==> src/rtl/mac_array.sv <==
// mac_array: CH-lane multiply-accumulate array computing NOUT dot products of K terms per job.
// Coefficients come two per synchronous-ROM word; results leave through a valid/ready port.
module mac_array #(
  parameter  int unsigned CH    = 4,
  parameter  int unsigned XW    = 9,
  parameter  int unsigned AW    = 7,
  parameter  int unsigned K     = 8,
  parameter  int unsigned NOUT  = 4,
  parameter  int unsigned ACCW  = 19,
  localparam int unsigned ADDRW = (NOUT * K / 2 > 1) ? $clog2(NOUT * K / 2) : 1
) (
  input  logic                clk,
  input  logic                rst,
  input  logic                start,
  input  logic                sgn,
  output logic [ADDRW-1:0]    coef_addr,
  input  logic [2*AW-1:0]     coef_data,
  input  logic [CH*XW-1:0]    x_data,
  input  logic                x_valid,
  output logic                x_shift,
  output logic [CH*ACCW-1:0]  acc_out,
  output logic                out_valid,
  input  logic                out_ready,
  output logic                busy,
  output logic                done
);
  localparam int unsigned KW = $clog2(K);
  localparam int unsigned NW = (NOUT > 1) ? $clog2(NOUT) : 1;

  typedef enum logic [1:0] {IDLE, FETCH, RUN, DRAIN} state_t;

  state_t             state_q, state_d;
  logic [KW-1:0]      k_q, k_d;
  logic [NW-1:0]      n_q, n_d;
  logic [ADDRW-1:0]   addr_d;
  logic [AW-1:0]      lo_q, lo_d;
  logic               sgn_q, sgn_d;
  logic [ACCW-1:0]    acc_q [CH];
  logic [ACCW-1:0]    acc_d [CH];
  logic [ACCW-1:0]    sum   [CH];
  logic [CH*ACCW-1:0] acc_out_d;
  logic               out_valid_d, busy_d, done_d;
  logic               last_term, stall, consume;
  logic [AW-1:0]      a_sel;
  logic [ACCW-1:0]    a_ext;

  // Per-lane product-sum; even terms take the high half of the live ROM word, odd terms the saved low half.
  always_comb begin
    a_sel = k_q[0] ? lo_q : coef_data[2*AW-1:AW];
    a_ext = {{(ACCW-AW){sgn_q & a_sel[AW-1]}}, a_sel};
    for (int c = 0; c < CH; c++) begin
      sum[c] = acc_q[c] + a_ext * {{(ACCW-XW){sgn_q & x_data[c*XW+XW-1]}}, x_data[c*XW +: XW]};
    end
  end

  // Next-state and next-output logic.
  always_comb begin
    state_d     = state_q;
    k_d         = k_q;
    n_d         = n_q;
    addr_d      = coef_addr;
    lo_d        = lo_q;
    sgn_d       = sgn_q;
    acc_d       = acc_q;
    acc_out_d   = acc_out;
    out_valid_d = out_valid & ~out_ready;
    done_d      = 1'b0;
    consume     = 1'b0;
    last_term   = (k_q == KW'(K - 1));
    // Holding the final term keeps a fresh result from overwriting one the consumer has not taken.
    stall       = last_term & out_valid & ~out_ready;

    case (state_q)
      IDLE: begin
        if (start) begin
          sgn_d   = sgn;
          k_d     = '0;
          n_d     = '0;
          addr_d  = '0;
          for (int c = 0; c < CH; c++) acc_d[c] = '0;
          state_d = FETCH;
        end
      end
      FETCH: state_d = RUN;
      RUN: begin
        if (x_valid && !stall) begin
          consume = 1'b1;
          if (!k_q[0]) begin
            lo_d   = coef_data[AW-1:0];
            addr_d = coef_addr + ADDRW'(1);
          end
          if (last_term) begin
            for (int c = 0; c < CH; c++) begin
              acc_out_d[c*ACCW +: ACCW] = sum[c];
              acc_d[c]                  = '0;
            end
            out_valid_d = 1'b1;
            k_d         = '0;
            if (n_q == NW'(NOUT - 1)) state_d = DRAIN;
            else                      n_d     = n_q + NW'(1);
          end else begin
            acc_d = sum;
            k_d   = k_q + KW'(1);
          end
        end
      end
      DRAIN: begin
        if (!out_valid_d) begin
          state_d = IDLE;
          done_d  = 1'b1;
        end
      end
      default: state_d = IDLE;
    endcase

    busy_d = (state_d != IDLE);
  end

  assign x_shift = consume;

  always_ff @(posedge clk or negedge rst) begin
    if (!rst) begin
      state_q   <= IDLE;
      k_q       <= '0;
      n_q       <= '0;
      coef_addr <= '0;
      lo_q      <= '0;
      sgn_q     <= 1'b0;
      for (int c = 0; c < CH; c++) acc_q[c] <= '0;
      acc_out   <= '0;
      out_valid <= 1'b0;
      busy      <= 1'b0;
      done      <= 1'b0;
    end else begin
      state_q   <= state_d;
      k_q       <= k_d;
      n_q       <= n_d;
      coef_addr <= addr_d;
      lo_q      <= lo_d;
      sgn_q     <= sgn_d;
      acc_q     <= acc_d;
      acc_out   <= acc_out_d;
      out_valid <= out_valid_d;
      busy      <= busy_d;
      done      <= done_d;
    end
  end

endmodule

==> config.mk <==
export PLATFORM = ihp-sg13g2
export DESIGN_NAME = mac_array
export DESIGN_NICKNAME = d
export VERILOG_FILES = /design/src/rtl/mac_array.sv
export SDC_FILE = /design/constraint.sdc
export NUM_CORES = 1
export LEC_CHECK = 0
export BUFFER_PORTS_ARGS = -buffer_cell sg13g2_buf_2
export CORE_MARGIN = 20
export CORE_UTILIZATION = 40
export CTS_CLUSTER_DIAMETER = 100
export CTS_CLUSTER_SIZE = 4
export DETAILED_ROUTE_END_ITERATION = 8
export GPL_ROUTABILITY_DRIVEN = 0
export SLEW_MARGIN = 20
export SYNTH_ARGS = -nofsm -noshare
export SYNTH_HDL_FRONTEND = slang
export SYNTH_SLANG_ARGS = --single-unit
==> constraint.sdc <==
create_clock -name clk -period 5.2 [get_ports clk]
set_input_delay 0.52 -clock clk [delete_from_list [all_inputs] [get_ports clk]]
set_output_delay 0.52 -clock clk [all_outputs]
set_load 0.02 [all_outputs]
# == Word level (Yosys, flattened, before mapping) ==
# Cells that the tools add are included.
# classes
addsub,7
mul,4
n_eq_ne,10
muxes,31
bitwise,10
n_reduce_logical,11
# ops
operator,n
$mux 76,3
$pmux 76 s2,1
$add 19x19->19,4
$mul 8x10->18,4
$mux 2,9
$mux 4,3
$ne 2x2->1 const B,5
$mux 3,3
$reduce_and 3->1,3
$and 1x1->1,8
$pmux 2 s4,1
$pmux 4 s2,1
$mux 1,7
$mux 7,1
$eq 2x2->1 const B,3
$pmux 3 s2,1
$reduce_and 5->1,1
$add 4x1->4 const B,1
$pmux 2 s2,1
$reduce_and 4->1,1
$reduce_bool 2->1,2
$add 3x1->3 const B,1
$eq 3x3->1 const B,1
$add 2x1->2 const B,1
other kinds (6),7
# totals
register_bits,174
in_bits,56
output_inout_bits,84
word_cells,87

# == Longest topological paths before layout ==
# Gate-level depths: netlist of the first run.
# depth
word_depth,8
mapped_depth,37
depth_no_buf,24

# == Worst setup path after synthesis of the first run ==
# No wires, ideal clock.
# synth_timing
kind,input to register
startpoint,input port coef_data[8]
endpoint,register acc_out[17]
setup_ns,0.128
arrival_ns,4.120
t_required_ns,5.072
setup_slack_ns,0.952
stages,30
n_path_buf,6
cell_sequence,buf_2 -> mux2_2 -> buf_8 -> buf_16 -> and4_1 -> buf_2 -> xor2_1 -> xor2_1 -> mux2_1 -> a21o_1 -> a221oi_1 -> buf_4 -> nor2_1 -> nor4_1 -> xor2_1 -> nand2b_1 -> a21o_1 -> a21o_1 -> o21ai_1 -> o21ai_1 -> o21ai_1 -> o21ai_1 -> buf_2 -> o21ai_1 -> and3_2 -> o21ai_1 -> a221oi_1 -> a22oi_1 -> xor2_1 -> o21ai_1
# synth_between
elab_chain_len,3
# synth_lines
element,line_no,source
"start, declared",17,"input logic [2*AW-1:0] coef_data,"
$mux 7,49,a_sel = k_q[0] ? lo_q : coef_data[2*AW-1:AW];
$mul 8x10->18,52,"sum[c] = acc_q[c] + a_ext * {{(ACCW-XW){sgn_q & x_data[c*XW+XW-1]}}, x_data[c*XW +: XW]};"
$add 19x19->19,52,
"end signal, assigned",142,acc_out <= acc_out_d;
"end, declared",21,"output logic [CH*ACCW-1:0] acc_out,"
# Every way passes these cells.
# A chain may end at the register's enable or synchronous reset.

# == Worst setup path after layout of the first run ==
# layout_timing
startpoint,register k_q[0]
endpoint,register acc_out[17]
# layout_between
elab_chain_len,6
elab_cells_between_ends,10
classes_between,add/sub (1); mul (1); eq/ne (1); mux (1); bitwise (3); reduce/logical (3)
# layout_lines
element,line_no,source
"start, declared",33,"logic [KW-1:0] k_q, k_d;"
"start signal, assigned",136,k_q <= k_d;
branches (longest 6 deep; another with $add 19x19->19),--,
# Parallel ways; which one is timed is not known.

==> results of run 1 <==
synth_stat cells:
cell        n
buf_1     345
and3_1     29
buf_8      57
nor2_1    221
nand2_1   517
nand2b_2    2
nor3_2      5
nor2b_2     2
nor2b_1    70
nand2b_1   88
nor2_2      4
nor4_2     10
or4_1       5
nand2_2     5
nand3_1   177
xor2_1    130
dfrbpq_1  174
or3_1      48
a22oi_1   115
buf_2     109
inv_1     129
o21ai_1   488
a21oi_1   259
inv_4       1
and2_2      1
buf_4      50
a21oi_2     9
or2_1      80
mux2_2      2
nand3b_1   16
nor4_1     16
mux2_1     51
a21o_1    118
nor3_1     72
a21o_2      3
a221oi_1  106
and3_2      5
or3_2       1
xnor2_1   385
and2_1    111
buf_16      7
and4_1     23
nand4_1    76
cells by family after synthesis:
family / count (synthesis) / share of synthesized area (%)
simple gates: 1584 / 28.6
compound gates: 1098 / 23.1
buf+inv: 698 / 13.5
xor+xnor: 515 / 15.3
flops: 174 / 17.5
mux: 53 / 1.98
through the flow:
stage / cells / util [%] / area (sq um) / setup slack, ns / hold slack [ns]
final: 4154 / 41.2 / 49400 / 0.308 / 0.280
after global routing: 4154 / 41.2 / 49400 / -0.00725 / 0.289
after CTS: 4110 / 40.9 / 49000 / 0.174 / 0.283
after detailed placement: 4047 / 39.0 / 46700 / 0.0900 / 0.276
after global placement: 4047 / 39.0 / 46700 / 0.225 / 0.272
after floorplan: 4122 / - / 48700 / 0.952 / 0.263
worst paths after layout:
check	endpoint	slack, ns	start
worst max-delay path	acc_out[17]	0.31	k_q[0]
worst min-delay path	acc_out[35]	0.28	acc_out[35]
worst max register to register	acc_out[17]	0.31	k_q[0]
worst min register to register	acc_out[35]	0.28	acc_out[35]
max in group asynchronous	acc_q[46]	3.59	rst
min in group asynchronous	acc_q[2]	0.48	rst
final cells by class:
type | instances | area share, %
clock inverter | 14 | 0.154
clock buffer | 49 | 4.50
inverter | 130 | 1.44
multi-input combinational | 3250 | 68.0
sequential | 174 | 17.3
timing repair buffer | 537 | 8.62
worst reg2reg max path: cells and delay by family (launching register included):
| kind | cells | stage delay [ns] |
|---|---|---|
| xor+xnor | 3 | 0.52 |
| flops | 1 | 0.27 |
| simple gates | 8 | 1.08 |
| buf+inv | 5 | 0.89 |
| mux | 1 | 0.16 |
| compound gates | 12 | 1.81 |
layout by cell type (no fill, tap or decap), drive strengths merged:
cell type / count
xor2: 130
inv: 144
xnor2: 385
and4: 23
nand2b: 90
nand3: 177
nand3b: 16
a221oi: 106
a21oi: 268
a22oi: 115
and2: 112
buf: 586
or2: 80
o21ai: 488
and3: 34
nand4: 76
a21o: 121
nor2b: 72
nor4: 26
nand2: 522
mux2: 53
dfrbpq: 174
nor2: 225
or4: 5
nor3: 77
or3: 49
layer usage:
| layer | vias to the layer above | global-route usage (%) | wire length [um] |
|---|---|---|---|
| Metal1 | 14100 | - | - |
| Metal2 | 12800 | 21.7 | 53500 |
| Metal3 | 919 | 17.3 | 56700 |
| Metal4 | 41 | 0.407 | 6500 |
| Metal5 | - | 0 | 292 |
sequential cells by signal, summed over array words and instances (netlist names):
register	flops
out_valid	1
lo_q	7
busy	1
sgn_q	1
k_q	3
done	1
coef_addr	4
acc_out	76
n_q	2
acc_q	76
state_q	2
timing repair:
item | in CTS | in global routing
gates resized for setup | 0 | 14
setup buffers | 0 | 44
hold buffers | 0 | 0
endpoints found under the setup margin | 0 | 34
==> impl_metrics.toml, run 1 <==
[clock_tree]
cts_made_buffers = 49
cts-htree-levels = 5
clock_path_buffers = 3
cts.sinks = 174
cts_root_buf = "buf_16"
clk_latency_ns = 0.32
cts_tree = "done"
cts.reportedPaths.clkPinSlew_ns = 0.02

[sta]
setup_viol_count_final = 0
finClkSkew_ns = 0.0176
max_clock_freq_ghz = 0.204
totalNegativeSetupSlack_ns = 0
hold_viol = 0
drv_fanout = 1
layout_min_cycle_time_ns = 4.89
fin_crit_sh_pct = 94.1
tightestPinTransition_ns = 0.473
relSlewSlack_pct = 81.2
finalMaxSlewViolations = 0

[global_routing]
globalRouteOverflowTotal = 0
grt.total_usage_pct = 9.76
grt_antenna_before_repair = 1
grt_first_pass_wirelength_um = 178000
grt_max_degree = 17
grt_pass1_vias = 26800

[detailed_routing]
wirelength_um = 117000
routedWlPerCell_um = 28.2
antenna_left = 0
firstDrtPassIters = 5
viasPerCell = 6.69
drt_iter0_markers = 1692
route.detailed.drc = 0
vias = 27800

[synth]
synth_cell_types = 43
synth_warnings = 1
syn_inst = 4122
synth-seq-cells = 174
synth_top_area_share_pct = 17.5
synthTopCellsByArea = "dfrbpq_1 18%, xnor2_1 11%, o21ai_1 9.1%"
syn_avg_cell_area_sq_um = 11.8
yosysTopAreaCell = "dfrbpq_1"
ys_seq_area_share_pct = 17.5
syn-num-nets = 4178
syn-cell-area_sq_mm = 0.0487

[run]
max_cap_violations = 0

[critical_path]
critical_path_depth = 29
cp-end-kind = "flop"
worst_r2r_path_depth = 29
critical_path_class = "reg -> reg"
crit_family = "compound AO/OA/AOI/OAI gates"
crit_path_frequent_cell = "o21ai_1"
startpoint_type = "flop"
slowest_stage = "o21ai_1"
cp.required_ns = 5.38
cp_slowest_stage_delay_ns = 0.32
cp.arrival_ns = 5.07
crit_fanout = 8
crit_buf_inv = 5

[hold_path]
min_path_cells = 2
hp-class = "reg -> reg"

[floorplan]
initial_core_util_pct = 40.6
rows = 91
io-pin-count = 140
die_x_um = 389
tap_cells = 0
core-area_sq_mm = 0.120
die_y_um = 389
die_area_sq_mm = 0.151

[place]
dp_hpwl_um = 96300
port_buffers = 139

[status]
status = "finished with violations"
failed_checks = "max-fanout violations"

[cells_and_area]
drive_gt1_share_pct = 6.84
multi_input_area_sq_mm = 0.0336
diodes = 0
seqCellArea_sq_mm = 0.00853
nFillCells = 7853
nets = 4198
syn2layout_area_growth_pct = 1.45
Power of run 1 is left out: the tool's default activity adds up to more than one toggle a clock period on the data nets, which glitch-free logic cannot reach.
==> inputs of run 2 (changes only) <==
--- a/config.mk
+++ b/config.mk
@@ -12,6 +12,7 @@
 export CTS_CLUSTER_SIZE = 4
 export DETAILED_ROUTE_END_ITERATION = 8
 export GPL_ROUTABILITY_DRIVEN = 0
+export PLACE_DENSITY = 0.61
 export SLEW_MARGIN = 20
 export SYNTH_ARGS = -nofsm -noshare
 export SYNTH_HDL_FRONTEND = slang
==> run 2 against run 1 <==
- the flow still finishes with violations (max-fanout violations)
- core utilization is essentially flat
- cell area is essentially flat
- register-to-register slack improved by 0.14 ns
- flip-flop and latch count unchanged
- first-iteration DRC count shrank 9.2%
- sequential share of layout area is essentially flat
- global-route usage rose by 0.17 points
- critical path type unchanged
- highest routed layer unchanged
==> impl_metrics.toml, run 2 (synthesis gave the netlist of run 1 again) <==
[cells_and_area]
syn2layout_area_growth_pct = 1.43
multi_input_area_sq_mm = 0.0336
utilization_pct = 41.2
final_common_cell = "nand2_1"
layout_common_cells = "515 x nand2_1, 488 x o21ai_1, 385 x xnor2_1, 355 x buf_1, 259 x a21oi_1"
diodes = 0
seqCellArea_sq_mm = 0.00853
nets = 4198
fin_cells = 4154
reg_top3 = "acc_out x76, acc_q x76, lo_q x7"
drive_gt1_share_pct = 6.88
nFillCells = 7858

[detailed_routing]
vias = 27700
drt_iter0_markers = 1537
antenna_left = 0
highest_layer = "Metal5"
firstDrtPassIters = 5
wl_metal2_um = 54200
dr_wl_metal3_um = 59500
viasPerCell = 6.67
wirelength_um = 119000
route.detailed.drc = 0
dr_wl_metal4_um = 5100
routedWlPerCell_um = 28.7

[global_routing]
grt_pass1_vias = 26800
grt_antenna_before_repair = 0
grt_max_degree = 17
grt.total_usage_pct = 9.93
globalRouteOverflowTotal = 0
grt_first_pass_wirelength_um = 180000

[clock_tree]
cts.reportedPaths.clkPinSlew_ns = 0.03
cts.sinks = 174
cts_hold_buf = 0
cts_tree = "done"
clk_latency_ns = 0.31
cts_root_buf = "buf_16"
clock_path_buffers = 3
cts-htree-levels = 5
cts_made_buffers = 49

[critical_path]
r2r_start = "k_q[0]"
cp.required_ns = 5.38
cp-end-kind = "flop"
cp.arrival_ns = 4.93
r2r-end = "acc_q[36]"
critical_path_class = "reg -> reg"
r2r_slack_ns = 0.45
crit_fanout = 8
startpoint_type = "flop"
cp_slowest_stage_delay_ns = 0.31
worst_r2r_path_depth = 29
crit_buf_inv = 6
critical_path_depth = 29
crit_family = "compound AO/OA/AOI/OAI gates"
slowest_stage = "a221oi_1"

[floorplan]
rows = 91
die_y_um = 389
tap_cells = 0
io-pin-count = 140
die_area_sq_mm = 0.151
core-area_sq_mm = 0.120
initial_core_util_pct = 40.6
die_x_um = 389

[status]
status = "finished with violations"
failed_checks = "max-fanout violations"

[sta]
setup_viol_count_final = 0
fin_crit_sh_pct = 91.4
rsz0062_at_grt = "false"
layout_min_cycle_time_ns = 4.75
hold_viol = 0
hold_slack_ns = 0.277
tightestPinTransition_ns = 0.479
max_clock_freq_ghz = 0.210
finalMaxSlewViolations = 0
relSlewSlack_pct = 80.9
drv_fanout = 1
totalNegativeSetupSlack_ns = 0
finClkSkew_ns = 0.00812

[hold_path]
hp-class = "reg -> reg"
hold_end = "acc_out[72]"
hp-start = "acc_out[72]"
min_path_cells = 2

[place]
port_buffers = 139
numPlacedInstances = 4049
dp_hpwl_um = 97900

[run]
max_cap_violations = 0
[run 2: cell count changes in the layout (fill, tap and decap cells not counted)]
cell / before / now
buf_2: 173 / 179
buf_1: 360 / 355
a21oi_1: 258 / 259
a21oi_2: 10 / 9
and2_1: 110 / 111
and2_2: 2 / 1
buf_4: 2 / 1
mux2_1: 49 / 50
mux2_2: 4 / 3
[run 2: final cells by class]
class | count | area share, %
Sequential cell | 174 | 17.3
Clock buffer | 49 | 4.50
Timing Repair Buffer | 537 | 8.63
Clock inverter | 14 | 0.154
Inverter | 130 | 1.44
Multi-Input combinational cell | 3250 | 68.0
[run 2: repair_timing]
| item | CTS | global route |
|---|---|---|
| setup buffers | 0 | 42 |
| resized for setup | 0 | 9 |
| endpoints found under the hold margin | 0 | 0 |
| endpoints found under the setup margin | 0 | 33 |
[run 2: worst min-delay path: cells and delay by family, from the launching register on]
kind	cells	cell delay [ns]
and+or+nand+nor	1	0.04
DFF	1	0.17
AOI/OAI and AO/OA	1	0.04
[run 2: worst max-delay path by stage]
| stage | from | endpoint | slack (ns) |
|---|---|---|---|
| floorplan | coef_data[8] | acc_out[17] | 0.95 |
| global route | k_q[0] | acc_q[36] | 0.06 |
| CTS | k_q[0] | acc_q[36] | 0.27 |
| global placement | coef_data[9] | acc_q[35] | 0.28 |
| detailed placement | coef_data[9] | acc_q[36] | 0.20 |
| finish | k_q[0] | acc_q[36] | 0.45 |
[run 2: stage by stage]
step	instance area, sq um	setup WS [ns]
2_1_floorplan	48700	0.952
3_3_place_gp	46700	0.280
3_5_place_dp	46700	0.196
4_1_cts	49000	0.273
5_1_grt	49400	0.0553
6_report	49400	0.447
[run 2: metal layers]
layer / track usage [%] / up-vias
Metal3: 18.1 / 810
Metal5: 0 / -
Metal2: 21.7 / 12800
Metal1: - / 14100
Metal4: 0.187 / 25
Power of run 2 is left out for the same reason.
==> inputs of run 3 (changes only) <==
--- a/config.mk
+++ b/config.mk
@@ -7,12 +7,13 @@
 export LEC_CHECK = 0
 export BUFFER_PORTS_ARGS = -buffer_cell sg13g2_buf_2
 export CORE_MARGIN = 20
-export CORE_UTILIZATION = 40
+export CORE_UTILIZATION = 60
 export CTS_CLUSTER_DIAMETER = 100
 export CTS_CLUSTER_SIZE = 4
 export DETAILED_ROUTE_END_ITERATION = 8
 export GPL_ROUTABILITY_DRIVEN = 0
-export PLACE_DENSITY = 0.61
+export MAX_ROUTING_LAYER = Metal4
+export PLACE_DENSITY = 0.84
 export SLEW_MARGIN = 20
 export SYNTH_ARGS = -nofsm -noshare
 export SYNTH_HDL_FRONTEND = slang
==> run 3 against run 2 <==
- core utilization increased by 21 points
- the flow still finishes with violations (max-fanout violations)
- critical path depth unchanged
- routed wire length decreased by 8.0%
- hold slack got worse by 0.0012 ns
- cell area decreased by 0.26%
- die area decreased by 30%
- register-to-register slack got worse by 0.18 ns
- non-clock buffer count decreased by 13
- global-route usage increased by 8.1 points
==> impl_metrics.toml, run 3 (synthesis gave the netlist of run 1 again) <==
[status]
status = "finished with violations"
failed_checks = "max-fanout violations"

[clock_tree]
cts_root_buf = "buf_16"
cts.reportedPaths.clkPinSlew_ns = 0.02
clk_latency_ns = 0.34
cts_hold_buf = 0
cts-htree-levels = 5
cts_tree = "done"
cts.sinks = 174
cts_made_buffers = 49
clock_path_buffers = 3

[global_routing]
grt_pass1_vias = 26500
grt_max_degree = 17
grt.total_usage_pct = 18.0
globalRouteOverflowTotal = 0
grt_antenna_before_repair = 0
grt_first_pass_wirelength_um = 170000

[detailed_routing]
routedWlPerCell_um = 26.5
firstDrtPassIters = 5
viasPerCell = 6.88
wirelength_um = 110000
antenna_left = 0
route.detailed.drc = 0
drt_iter0_markers = 2198
vias = 28500

[cells_and_area]
seqCellArea_sq_mm = 0.00853
final_common_cell = "nand2_1"
syn2layout_area_growth_pct = 1.17
reg_top3 = "acc_out x76, acc_q x76, lo_q x7"
multi_input_area_sq_mm = 0.0336
nFillCells = 4431
nets = 4185
diodes = 0
layout_common_cells = "516 x nand2_1, 488 x o21ai_1, 385 x xnor2_1, 358 x buf_1, 258 x a21oi_1"
utilization_pct = 61.9
drive_gt1_share_pct = 6.54

[floorplan]
die_area_sq_mm = 0.106
io-pin-count = 140
die_x_um = 325
rows = 74
tap_cells = 0
core-area_sq_mm = 0.0796
die_y_um = 325
initial_core_util_pct = 61.2

[sta]
max_clock_freq_ghz = 0.203
relSlewSlack_pct = 75.0
tightestPinTransition_ns = 0.627
setup_viol_count_final = 0
hold_viol = 0
finalMaxSlewViolations = 0
drv_fanout = 1
finClkSkew_ns = 0.0644
fin_crit_sh_pct = 94.9
layout_min_cycle_time_ns = 4.94

[hold_path]
hp-class = "reg -> reg"
hp-start = "acc_out[26]"

[critical_path]
r2r_start = "k_q[0]"
critical_path_class = "reg -> reg"
crit_start = "k_q[0]"
startpoint_type = "flop"
slowest_stage = "dfrbpq_2"
cp.required_ns = 5.38
crit_fanout = 8
cp-end-kind = "flop"
cp_slowest_stage_delay_ns = 0.27
cp.arrival_ns = 5.12

[place]
port_buffers = 139
dp_hpwl_um = 88100

[run]
max_cap_violations = 0
==> run 3: cell types whose count changed in the layout (fill, tap and decap cells not counted), sizes merged <==
cell and change:
buf -13
==> run 3: repair_timing <==
| action | 4_1_cts | 5_1_grt |
|---|---|---|
| setup buffers | 0 | 31 |
| gates resized for setup | 0 | 9 |
| setup endpoints to repair | 0 | 33 |
==> run 3: final timing paths <==
path / to / slack, ns / cells past startpoint
setup / recovery: acc_out[56] / 0.26 / 29
hold / removal: acc_out[26] / 0.28 / 2
setup reg to reg: acc_out[56] / 0.26 / 29
hold reg to reg: acc_out[26] / 0.28 / 2
max in group asynchronous: acc_q[49] / 3.46 / 6
min in group asynchronous: acc_q[10] / 0.48 / 1
==> run 3: layer usage <==
metal | part of all wire [%] | routed length (um) | GRT usage, % | up-vias
Metal4 | 8.1 | 8840 | 0.482 | 0
Metal5 | 0 | 0 | - | -
Metal2 | 46 | 50800 | 31.2 | 13000
Metal1 | - | - | - | 14100
Metal3 | 46 | 49900 | 21.4 | 1454
==> run 3: cell type report <==
type,count,area share (%)
Inverter,130,1.45
Multi-Input combinational cell,3250,68.2
Sequential cell,174,17.3
Clock inverter,14,0.155
Clock buffer,49,4.51
Timing Repair Buffer,524,8.37
==> run 3: per-stage QoR <==
step                      hold slack, ns  TNS (ns)  worst slack, ns  instances  instance area (sq um)
after floorplan                    0.263         0            0.952       4122                  48700
after global placement             0.271         0            0.203       4047                  46700
after detailed placement           0.275         0            0.125       4047                  46700
after CTS                          0.281         0            0.104       4110                  49000
after global routing               0.188   -0.0751          -0.0306       4141                  49300
final                              0.276         0            0.263       4141                  49300
==> run 3: critical path, delay by kind of cell, from the launching register on <==
kind / cells / cell delay, ns
DFF: 1 / 0.27
AOI/OAI and AO/OA: 11 / 1.52
muxes: 1 / 0.17
xor gates and xnor gates: 3 / 0.52
buffers and inverters: 6 / 1.03
and+or+nand+nor: 8 / 1.29
Power of run 3 is left out for the same reason.
